**src/rtl/complex_counter_n.sv**
```systemverilog
// -----------------------------------------------------------------------------
// complex_counter_n
//
// Up/down counter whose output is either plain binary or reflected Gray code.
// Internally a single binary index (r_idx) is the only sequence state; the
// output code is derived from it, so switching Mode never disturbs the
// position in the sequence. All state updates on the FALLING edge of Clk.
//
// Ports:
//   Clk      in   clock, falling-edge active
//   nReset   in   asynchronous active-low reset (clears index, Count, Tc)
//   Mode     in   0 = binary code, 1 = reflected Gray code
//   En       in   step one position per falling edge when high
//   Up       in   1 = forward, 0 = backward through the sequence
//   Load     in   synchronous load strobe (priority over En)
//   LoadVal  in   load value, interpreted in the code selected by Mode
//   Count    out  registered count, encoded per Mode
//   Tc       out  registered one-cycle pulse after an enabled wrap
// -----------------------------------------------------------------------------
module complex_counter_n #(
    parameter int unsigned WIDTH = 3
) (
    input  logic             Clk,
    input  logic             nReset,
    input  logic             Mode,
    input  logic             En,
    input  logic             Up,
    input  logic             Load,
    input  logic [WIDTH-1:0] LoadVal,
    output logic [WIDTH-1:0] Count,
    output logic             Tc
);

    localparam logic [WIDTH-1:0] ONE = WIDTH'(1);

    logic [WIDTH-1:0] r_idx;
    logic [WIDTH-1:0] r_count;
    logic             r_tc;

    logic [WIDTH-1:0] w_idx_nxt;
    logic [WIDTH-1:0] w_count_nxt;
    logic             w_wrap;

    // Binary -> reflected Gray.
    function automatic logic [WIDTH-1:0] bin_to_gray(input logic [WIDTH-1:0] b);
        return b ^ (b >> 1);
    endfunction

    // Gray -> binary: bit i is the XOR of all Gray bits at and above i,
    // which is the XOR of every right-shifted copy of the input.
    function automatic logic [WIDTH-1:0] gray_to_bin(input logic [WIDTH-1:0] g);
        logic [WIDTH-1:0] b;
        b = g;
        for (int unsigned i = 1; i < WIDTH; i++) begin
            b = b ^ (g >> i);
        end
        return b;
    endfunction

    // Next index: Load beats En beats hold. Only an enabled step can wrap,
    // so a load landing on a boundary value never raises Tc.
    always_comb begin
        w_idx_nxt = r_idx;
        w_wrap    = 1'b0;
        if (Load) begin
            w_idx_nxt = Mode ? gray_to_bin(LoadVal) : LoadVal;
        end else if (En) begin
            if (Up) begin
                w_idx_nxt = r_idx + ONE;
                w_wrap    = (r_idx == '1);
            end else begin
                w_idx_nxt = r_idx - ONE;
                w_wrap    = (r_idx == '0);
            end
        end
    end

    // Output encoding uses the Mode sampled on the same edge as the index
    // update, so a Mode change re-encodes the held index one edge later.
    always_comb begin
        w_count_nxt = Mode ? bin_to_gray(w_idx_nxt) : w_idx_nxt;
    end

    always_ff @(negedge Clk or negedge nReset) begin
        if (!nReset) begin
            r_idx   <= '0;
            r_count <= '0;
            r_tc    <= 1'b0;
        end else begin
            r_idx   <= w_idx_nxt;
            r_count <= w_count_nxt;
            r_tc    <= w_wrap;
        end
    end

    assign Count = r_count;
    assign Tc    = r_tc;

endmodule

```
**config.mk**
```make
export PLATFORM = asap7
export DESIGN_NAME = complex_counter_n
export DESIGN_NICKNAME = d
export VERILOG_FILES = /design/src/rtl/complex_counter_n.sv
export SDC_FILE = /design/constraint.sdc
export NUM_CORES = 1
export LEC_CHECK = 0
export BUFFER_PORTS_ARGS = -buffer_cell BUFx3_ASAP7_75t_R
export CORE_AREA = 3 3 7.1 7.3
export CORNER = BC
export CTS_BUF_LIST = BUFx4_ASAP7_75t_R BUFx8_ASAP7_75t_R
export DETAILED_ROUTE_END_ITERATION = 8
export DIE_AREA = 0 0 10.1 10.3
export GPL_ROUTABILITY_DRIVEN = 0
export HOLD_SLACK_MARGIN = 12.0
export PLACE_DENSITY = 0.74
export SYNTH_ARGS = -nofsm -noshare
export SYNTH_HDL_FRONTEND = slang
export SYNTH_SLANG_ARGS = --single-unit
export TNS_END_PERCENT = 1
```
**constraint.sdc**
```tcl
# times in ps, capacitances in fF
create_clock -name Clk -period 310 [get_ports Clk]
set_clock_uncertainty 10 [all_clocks]
set_input_delay 46.5 -clock Clk [delete_from_list [all_inputs] [get_ports Clk]]
set_output_delay 46.5 -clock Clk [all_outputs]
set_load 5 [all_outputs]
```
==> results of run 1 <==
==> registers in the layout, indices dropped and copies added, names as in the netlist <==
signal,count
Tc,1
r_idx,2
Count,3
==> layout by cell type, fill, tap and decap left out <==
cell | synthesis | routed
XOR2x1 | 1 | 1
OR4x1 | 2 | 2
NOR3x1 | 1 | 1
NAND2x1 | 3 | 3
INVx2 | 3 | 3
AND3x1 | 1 | 1
AO21x1 | 2 | 2
OA211x2 | 2 | 2
OAI21x1 | 1 | 1
OA31x2 | 1 | 1
XNOR2x2 | 2 | 2
AND2x2 | 2 | 2
INVx1 | 9 | 14
XOR2x2 | 1 | 1
OR2x2 | 1 | 1
AO221x2 | 1 | 1
OA21x2 | 2 | 2
DFFASRHQNx1 | 6 | 6
OR4x2 | 1 | 1
AND4x2 | 3 | 3
XNOR2x1 | 2 | 2
BUFx6f | 0 | 1
BUFx3 | 1 | 23
NOR2x1 | 2 | 2
BUFx4 | 0 | 3
TIEHIx1 | 1 | 6
OA221x2 | 1 | 1
==> per-layer routing <==
metal / vias up / GRT usage / wire [um]
M1: 235 / - / -
M2: 279 / 0.0295 / 47
M3: 21 / 0.0309 / 63
M4: 9 / 0.0134 / 19
M5: 0 / 0.0205 / 15
M6: 0 / 0 / 0
M7: - / 0 / 0
==> cells by family after synthesis <==
| family | count (synthesis) | synth area share |
|---|---|---|
| simple gates | 16 | 0.231 |
| buf+inv | 14 | 0.104 |
| compound gates | 10 | 0.191 |
| xor+xnor | 6 | 0.143 |
| flops | 6 | 0.324 |
| other cells | 1 | 0.00624 |
==> area by class of cell <==
| class | count | area, um^2 |
|---|---|---|
| Inverter | 11 | 0.525 |
| Timing Repair Buffer | 24 | 2.16 |
| Multi-Input combinational cell | 32 | 3.97 |
| Clock buffer | 3 | 0.306 |
| Fill cell | 91 | 5.77 |
| Clock inverter | 6 | 0.262 |
| Tie cell | 6 | 0.262 |
| Tap cell | 30 | 0.875 |
| Sequential cell | 6 | 2.27 |
==> worst max-delay path, cell delays in order (launching register included) <==
cell and delay (ps):
DFFASRHQNx1 46, INVx2 11, BUFx6f 15
==> power by group <==
group	internal, mW	switching [mW]
logic	0.0300	0.0248
clock network	0.0273	0.0179
registers	0.0306	0.00497
==> path summary, 6_finish.rpt <==
kind                                    start                  to  cells past startpoint
min in group asynchronous              nReset  r_idx[0]$_DFF_NN0_                      1
setup / recovery           Count[2]$_DFF_NN0_            Count[2]                      2
max in group asynchronous              nReset        Tc$_DFF_NN0_                      1
hold reg to reg            r_idx[1]$_DFF_NN0_        Tc$_DFF_NN0_                      2
setup reg to reg           r_idx[0]$_DFF_NN0_  Count[1]$_DFF_NN0_                      5
hold / removal             r_idx[1]$_DFF_NN0_        Tc$_DFF_NN0_                      2
==> per-stage QoR <==
stage / area, um^2 / cells / power (mW) / hold WS [ps] / setup slack, ps
6_report: 10.6 / 118 / 0.135 / 63.9 / -15.9
5_1_grt: 10.6 / 118 / 0.142 / 65.3 / -20.0
4_1_cts: 10.6 / 118 / 0.136 / 64.2 / -16.5
3_5_place_dp: 9.96 / 109 / 0.0957 / 64.2 / -30.3
3_3_place_gp: 9.96 / 109 / 0.0953 / 64.2 / -28.3
2_1_floorplan: 7.23 / 58 / 0.0781 / 60.7 / -10.8
==> timing repair <==
item,4_1_cts,5_1_grt
setup buffers,1,0
setup endpoints to repair,4,4
resized for setup,2,0
hold endpoints to repair,0,0
==> run_results.csv, run 1 <==
group,metric,value,unit
floorplan,die-width,10.1,um
routing,drt_wl_total,146,um
worst_setup_path,rrSetupSlack,115,ps
routing,ant_nets,0,
finish,syn_to_final_growth,51.6,%
synth,yosysWarnings,1,
synth,yosys.area.top_type,"DFFASRHQNx1",
finish,final_util,0.648,
global_routing,track_usage,0.0188,
finish,antenna_cells,0,
synth,synth.top_cell.area_share,0.324,
pwr,power_density,12700,mW/mm^2
sta,rsz0062_at_grt,"yes",
synth,ys_ff_latch,6,
cts,cts_buffers,3,
sta,setup_viol,4,
routing,viasPerCell,4.61,
outcome,outcome,"finished, violations left",
routing,firstDrtPassIters,4,
pwr,p_leak,6.01,nW
routing,wl_per_cell,1.24,um
floorplan,die-area,104,um^2
floorplan,rows,15,
floorplan,fp.coreArea,16.4,um^2
synth,syn_area_per_cell,0.132,um^2
placed_design,io_buffers,12,
synth,synth-async-reset-ratio,1.00,
finish,fin_nets,99,
worst_setup_path,worstPathArrival,269,ps
global_routing,grt_max_degree,7,
sta,hold_viol_final,0,
routing,vias,544,
cts,cts_tree,"built",
cts,htreeDepth,1,
synth,synthFlopType,"DFFASRHQNx1",
global_routing,grt_pass1_vias,573,
routing,drc_errors,0,
sta,fin_setup_tns,-29.5,ps
outcome,violations,"negative setup slack",
synth,synth_cells,53,
worst_setup_path,cp-start-kind,"flop",
sta,fin_ws,-15.9,ps
sta,slew_violations,0,
synth,netlist_area,7.01,um^2
sta,max_slew_margin,0.839,
cts,clk_pin_slew,6,ps
worst_setup_path,critPathKind,"flop to output port",
global_routing,grt_pass1_wl,243,um
floorplan,num_io_pins,13,
worst_hold_path,hold_path_class,"flop to flop",
synth,yosys-top-cells-area,"DFFASRHQNx1 32%, INVx1 5.6%, AND4x2 5.0%, XNOR2x1 5.0%, XNOR2x2 4.6%",
run,maxCapViolations,0,
finish,drive_gt1_frac,0.534,
placed_design,hpwl,135,um
floorplan,start_util,0.428,
synth,yosysMostFrequentCell,"INVx1",
sta,worst_pin_slew,51.6,ps
cts,clkLatencyLatePin,42,ps
cts,cts.sinks,6,
floorplan,die_h,10.3,um
worst_setup_path,critPathCaptureType,"output port",
global_routing,grt_remaining_overflow,0,
routing,drtIter0Drc,10,
synth,yosysUniqueCellTypes,26,
pwr,ir_worst_vdd,2.61,mV
cts,postCtsHoldBufs,0,
synth,ys_seq_area_frac,0.324,
cts,clockBufferDepth,2,
worst_setup_path,critical_path_required,254,ps
worst_setup_path,crit_fanout,2,
cts,ctsRootBufferMaster,"BUFx4",
synth,synth_top_cells_by_count,"9 x INVx1, 6 x DFFASRHQNx1, 3 x AND4x2, 3 x INVx2, 3 x NAND2x1",
Note: power is estimated with default switching activity, not from simulation.
==> run 2, diff against run 1 <==
==> constraint.sdc (replaced) <==
# times in ps, capacitances in fF
create_clock -name Clk -period 390 [get_ports Clk]
set_clock_uncertainty 10 [all_clocks]
set_input_delay 58.5 -clock Clk [delete_from_list [all_inputs] [get_ports Clk]]
set_output_delay 58.5 -clock Clk [all_outputs]
set_load 5 [all_outputs]
==> run 2 against run 1 <==
- the run now ends clean
- global-route usage decreased by 0.098 points
- via count decreased by 3.9%
- combinational power decreased by 29%
- count of clock-buffer cells in the layout unchanged
- register-to-register slack improved by 81 ps
- clock power decreased by 20%
- core utilization decreased by 5.2 points
- sequential share of layout area increased by 1.8 points
- total power decreased by 24%
- flip-flop and latch count unchanged
- hold slack improved by 0.85 ps
- first-iteration DRC count increased by 40%
- critical endpoint unchanged
- highest routed layer unchanged
==> run_results.csv, run 2 (same netlist as run 1, synthesis figures left out) <==
group,metric,value,unit
outcome,outcome,"complete, no violations",
routing,drtIter0Drc,14,
floorplan,rows,15,
worst_setup_path,critPathCaptureType,"output port",
routing,wl_per_cell,1.29,um
routing,viasPerCell,4.80,
cts,clkLatencyLatePin,42,ps
routing,ant_nets,0,
finish,final_common_cell,"BUFx3",
cts,clk_pin_slew,6,ps
worst_setup_path,worstPathArrival,317,ps
routing,drt_wl_total,141,um
floorplan,die_h,10.3,um
cts,clockBufferDepth,2,
sta,slew_violations,0,
sta,worst_pin_slew,51.5,ps
worst_setup_path,critical_path_required,322,ps
floorplan,start_util,0.428,
sta,rsz0062_at_grt,"no",
worst_setup_path,crit_fanout,4,
placed_design,place_ws,-1.32,ps
cts,htreeDepth,1,
routing,drc_errors,0,
floorplan,die-area,104,um^2
worst_setup_path,path_delay_family,"flip-flops",
floorplan,fp.coreArea,16.4,um^2
finish,layout_common_cells,"15 x BUFx3, 14 x INVx1, 6 x DFFASRHQNx1, 6 x TIEHIx1",
global_routing,grt_pass1_wl,225,um
pwr,power_density,10600,mW/mm^2
cts,cts.sinks,6,
global_routing,grt_max_degree,10,
global_routing,track_usage,0.0178,
sta,max_slew_margin,0.839,
finish,drive_gt1_frac,0.481,
worst_setup_path,cp-start-kind,"flop",
worst_hold_path,hold_path_class,"flop to flop",
worst_setup_path,cp_slowest_stage_delay,47,ps
placed_design,hpwl,123,um
pwr,ir_worst_vdd,2.68,mV
cts,ctsRootBufferMaster,"BUFx4",
finish,fin_nets,90,
worst_setup_path,rrSetupSlack,197,ps
worst_setup_path,crit_buf_inv,2,
sta,hold_viol_final,0,
floorplan,num_io_pins,13,
global_routing,grt_remaining_overflow,0,
sta,holdWs,64.8,ps
floorplan,die-width,10.1,um
worst_setup_path,slowest_stage,"DFFASRHQNx1",
placed_design,io_buffers,12,
routing,vias,523,
global_routing,grt_pass1_vias,546,
cts,cts_buffers,3,
finish,antenna_cells,0,
sta,setup_viol,0,
run,maxCapViolations,0,
pwr,p_leak,5.28,nW
cts,postCtsHoldBufs,0,
sta,fin_ws,4.27,ps
worst_setup_path,critPathKind,"flop to output port",
routing,firstDrtPassIters,2,
cts,cts_tree,"built",
finish,syn_to_final_growth,39.5,%
worst_setup_path,crit_chain,"INVx2, BUFx3",
finish,largest_register_ffs,3,
[run 2: tightest hold or removal path, delay by kind of cell, from the launching register on]
kind | cells | cell delay (ps)
compound gates | 1 | 21
flops | 1 | 48
simple gates | 1 | 17
[run 2: cell type report]
class	instances	area (um^2)
Sequential cell	6	2.27
Multi-Input combinational cell	32	3.97
Clock inverter	6	0.262
Tie cell	6	0.262
Clock buffer	3	0.306
Inverter	11	0.525
Fill cell	90	6.62
Tap cell	30	0.875
Timing Repair Buffer	15	1.31
[run 2: per-layer routing]
layer  GRT usage  wire (um)
M4        0.0106         17
M6             0          0
M5        0.0194         13
M2        0.0296         47
M3        0.0295         63
M7             0          0
[run 2: path summary, 6_finish.rpt]
kind | from | to | cells past startpoint
hold / removal | r_idx[1]$_DFF_NN0_ | Tc$_DFF_NN0_ | 2
max in group asynchronous | nReset | r_idx[1]$_DFF_NN0_ | 1
setup reg to reg | r_idx[0]$_DFF_NN0_ | Count[1]$_DFF_NN0_ | 5
setup / recovery | Count[2]$_DFF_NN0_ | Count[2] | 2
hold reg to reg | r_idx[1]$_DFF_NN0_ | Tc$_DFF_NN0_ | 2
min in group asynchronous | nReset | r_idx[0]$_DFF_NN0_ | 1
[run 2: what timing repair did]
item / in CTS / in global routing
setup endpoints to repair: 1 / 0
resized for setup: 0 / 0
setup buffers: 1 / 0
[run 2: power by group]
part | internal (mW) | switching [mW]
Clock | 0.0217 | 0.0143
Sequential | 0.0243 | 0.00401
Combinational | 0.0204 | 0.0186
[run 2: metrics by stage]
step | utilization | total power [mW] | instances | cell area [um^2] | setup TNS (ps)
after floorplan | - | 0.0621 | 58 | 7.23 | 0
after global placement | 0.559 | 0.0721 | 100 | 9.17 | -0.401
after detailed placement | 0.559 | 0.0724 | 100 | 9.17 | -1.32
after CTS | 0.596 | 0.104 | 109 | 9.78 | 0
after global routing | 0.596 | 0.108 | 109 | 9.78 | 0
final | 0.596 | 0.103 | 109 | 9.78 | 0
==> run 3, diff against run 2 <==
--- a/config.mk
+++ b/config.mk
@@ -6,14 +6,14 @@
 export NUM_CORES = 1
 export LEC_CHECK = 0
 export BUFFER_PORTS_ARGS = -buffer_cell BUFx3_ASAP7_75t_R
-export CORE_AREA = 3 3 7.1 7.3
+export CORE_MARGIN = 3
+export CORE_UTILIZATION = 40
 export CORNER = BC
 export CTS_BUF_LIST = BUFx4_ASAP7_75t_R BUFx8_ASAP7_75t_R
 export DETAILED_ROUTE_END_ITERATION = 8
-export DIE_AREA = 0 0 10.1 10.3
 export GPL_ROUTABILITY_DRIVEN = 0
 export HOLD_SLACK_MARGIN = 12.0
-export PLACE_DENSITY = 0.74
+export PLACE_DENSITY = 0.71
 export SYNTH_ARGS = -nofsm -noshare
 export SYNTH_HDL_FRONTEND = slang
 export SYNTH_SLANG_ARGS = --single-unit
==> run 3 against run 2 <==
- final area up 0.30%
- flip-flop and latch count did not move
- global-route usage rose by 0.12 points
- first-iteration DRC count grew to 2.9 times the previous value
- critical endpoint unchanged
- highest routed layer unchanged
==> run_results.csv, run 3 (same netlist as run 1, synthesis figures left out) <==
group,metric,value,unit
sta,worst_pin_slew,52.6,ps
finish,antenna_cells,0,
finish,n_fill_cell,110,
floorplan,die-area,104,um^2
floorplan,die_h,10.2,um
global_routing,grt_pass1_vias,566,
sta,holdWs,64.2,ps
global_routing,grt_pass1_wl,236,um
floorplan,num_io_pins,13,
sta,slew_violations,0,
sta,fin_ws,4.32,ps
placed_design,io_buffers,12,
floorplan,start_util,0.446,
sta,fin_setup_tns,0,ps
cts,clockBufferDepth,2,
placed_design,hpwl,130,um
run,maxCapViolations,0,
worst_setup_path,cp-start-kind,"flop",
finish,fin_nets,91,
finish,final_common_cell,"BUFx3",
routing,firstDrtPassIters,4,
cts,clk_pin_slew,7,ps
worst_hold_path,hold_path_class,"flop to flop",
routing,vias,534,
routing,ant_nets,0,
cts,clkLatencyLatePin,42,ps
cts,ctsRootBufferMaster,"BUFx4",
pwr,p_leak,5.35,nW
finish,layout_common_cells,"16 x BUFx3, 14 x INVx1, 6 x DFFASRHQNx1, 6 x TIEHIx1",
finish,final_util,0.624,
cts,postCtsHoldBufs,0,
global_routing,track_usage,0.0190,
cts,htreeDepth,1,
worst_setup_path,worstPathArrival,317,ps
global_routing,grt_max_degree,10,
floorplan,fp.coreArea,15.7,um^2
sta,max_slew_margin,0.836,
routing,drt_wl_total,154,um
worst_setup_path,critPathCaptureType,"output port",
floorplan,die-width,10.2,um
routing,wl_per_cell,1.43,um
floorplan,rows,14,
placed_design,dp.cells,99,
routing,drc_errors,0,
placed_design,place_ws,-1.05,ps
finish,syn_to_final_growth,39.9,%
finish,layoutNonFillerInstCount,108,
cts,cts.sinks,6,
sta,hold_viol_final,0,
sta,setup_viol,0,
worst_setup_path,critPathKind,"flop to output port",
finish,drive_gt1_frac,0.488,
pwr,power_density,10700,mW/mm^2
finish,largest_register_ffs,3,
sta,rsz0062_at_grt,"no",
worst_setup_path,crit_fanout,4,
cts,cts_tree,"built",
routing,drtIter0Drc,41,
outcome,outcome,"complete, no violations",
global_routing,grt_remaining_overflow,0,
pwr,ir_worst_vdd,2.27,mV
worst_setup_path,critical_path_required,322,ps
cts,cts_buffers,3,
routing,viasPerCell,4.94,
[run 3: changes by cell type in the layout (fill, tap and decap cells not counted), sizes merged]
cell	before	now
BUF	18	19
[run 3: worst max-delay path, stage by stage (launching register included)]
cell	delay, ps
DFFASRHQNx1	46
INVx2	14
BUFx3	19
[run 3: report_power, final]
| part | switching [mW] | internal (mW) |
|---|---|---|
| Sequential | 0.00403 | 0.0243 |
| Clock | 0.0147 | 0.0217 |
| Combinational | 0.0191 | 0.0214 |
| Total | 0.0378 | 0.0674 |
[run 3: layer usage]
metal	wire, um	global-route usage	vias up
M1	-	-	218
M2	53	0.0338	280
M7	0	0	-
M4	19	0.00994	12
M5	16	0.0245	0
M6	0	0	0
M3	63	0.0282	24
[run 3: area by class of cell]
class                   instances  area [um^2]  share of cell area
clock buffers                   3        0.306              0.0312
multi-input cells              32         3.97               0.404
clock inverters                 6        0.262              0.0267
well taps                      28        0.816              0.0832
repair buffers                 16         1.40               0.143
inverters                      11        0.525              0.0535
flip-flops and latches          6         2.27               0.232
tie cells                       6        0.262              0.0267
[run 3: final timing paths]
path,from,end,slack [ps],cells past startpoint
max,Count[2]$_DFF_NN0_,Count[2],4,2
min,r_idx[1]$_DFF_NN0_,Tc$_DFF_NN0_,64,2
max reg2reg,r_idx[0]$_DFF_NN0_,Count[1]$_DFF_NN0_,198,5
min reg2reg,r_idx[1]$_DFF_NN0_,Tc$_DFF_NN0_,64,2
max in group asynchronous,nReset,Count[2]$_DFF_NN0_,163,1
min in group asynchronous,nReset,Tc$_DFF_NN0_,196,1
[run 3: timing repair]
item | in CTS | in global routing
setup endpoints to repair | 1 | 0
endpoints found under the hold margin | 0 | 0
setup buffers | 1 | 0
gates resized for setup | 0 | 0
[run 3: per-stage QoR]
step	power, mW	area, um^2
floorplan	0.0621	7.23
global placement	0.0733	9.20
detailed placement	0.0737	9.20
CTS	0.106	9.81
global route	0.109	9.81
finish	0.105	9.81
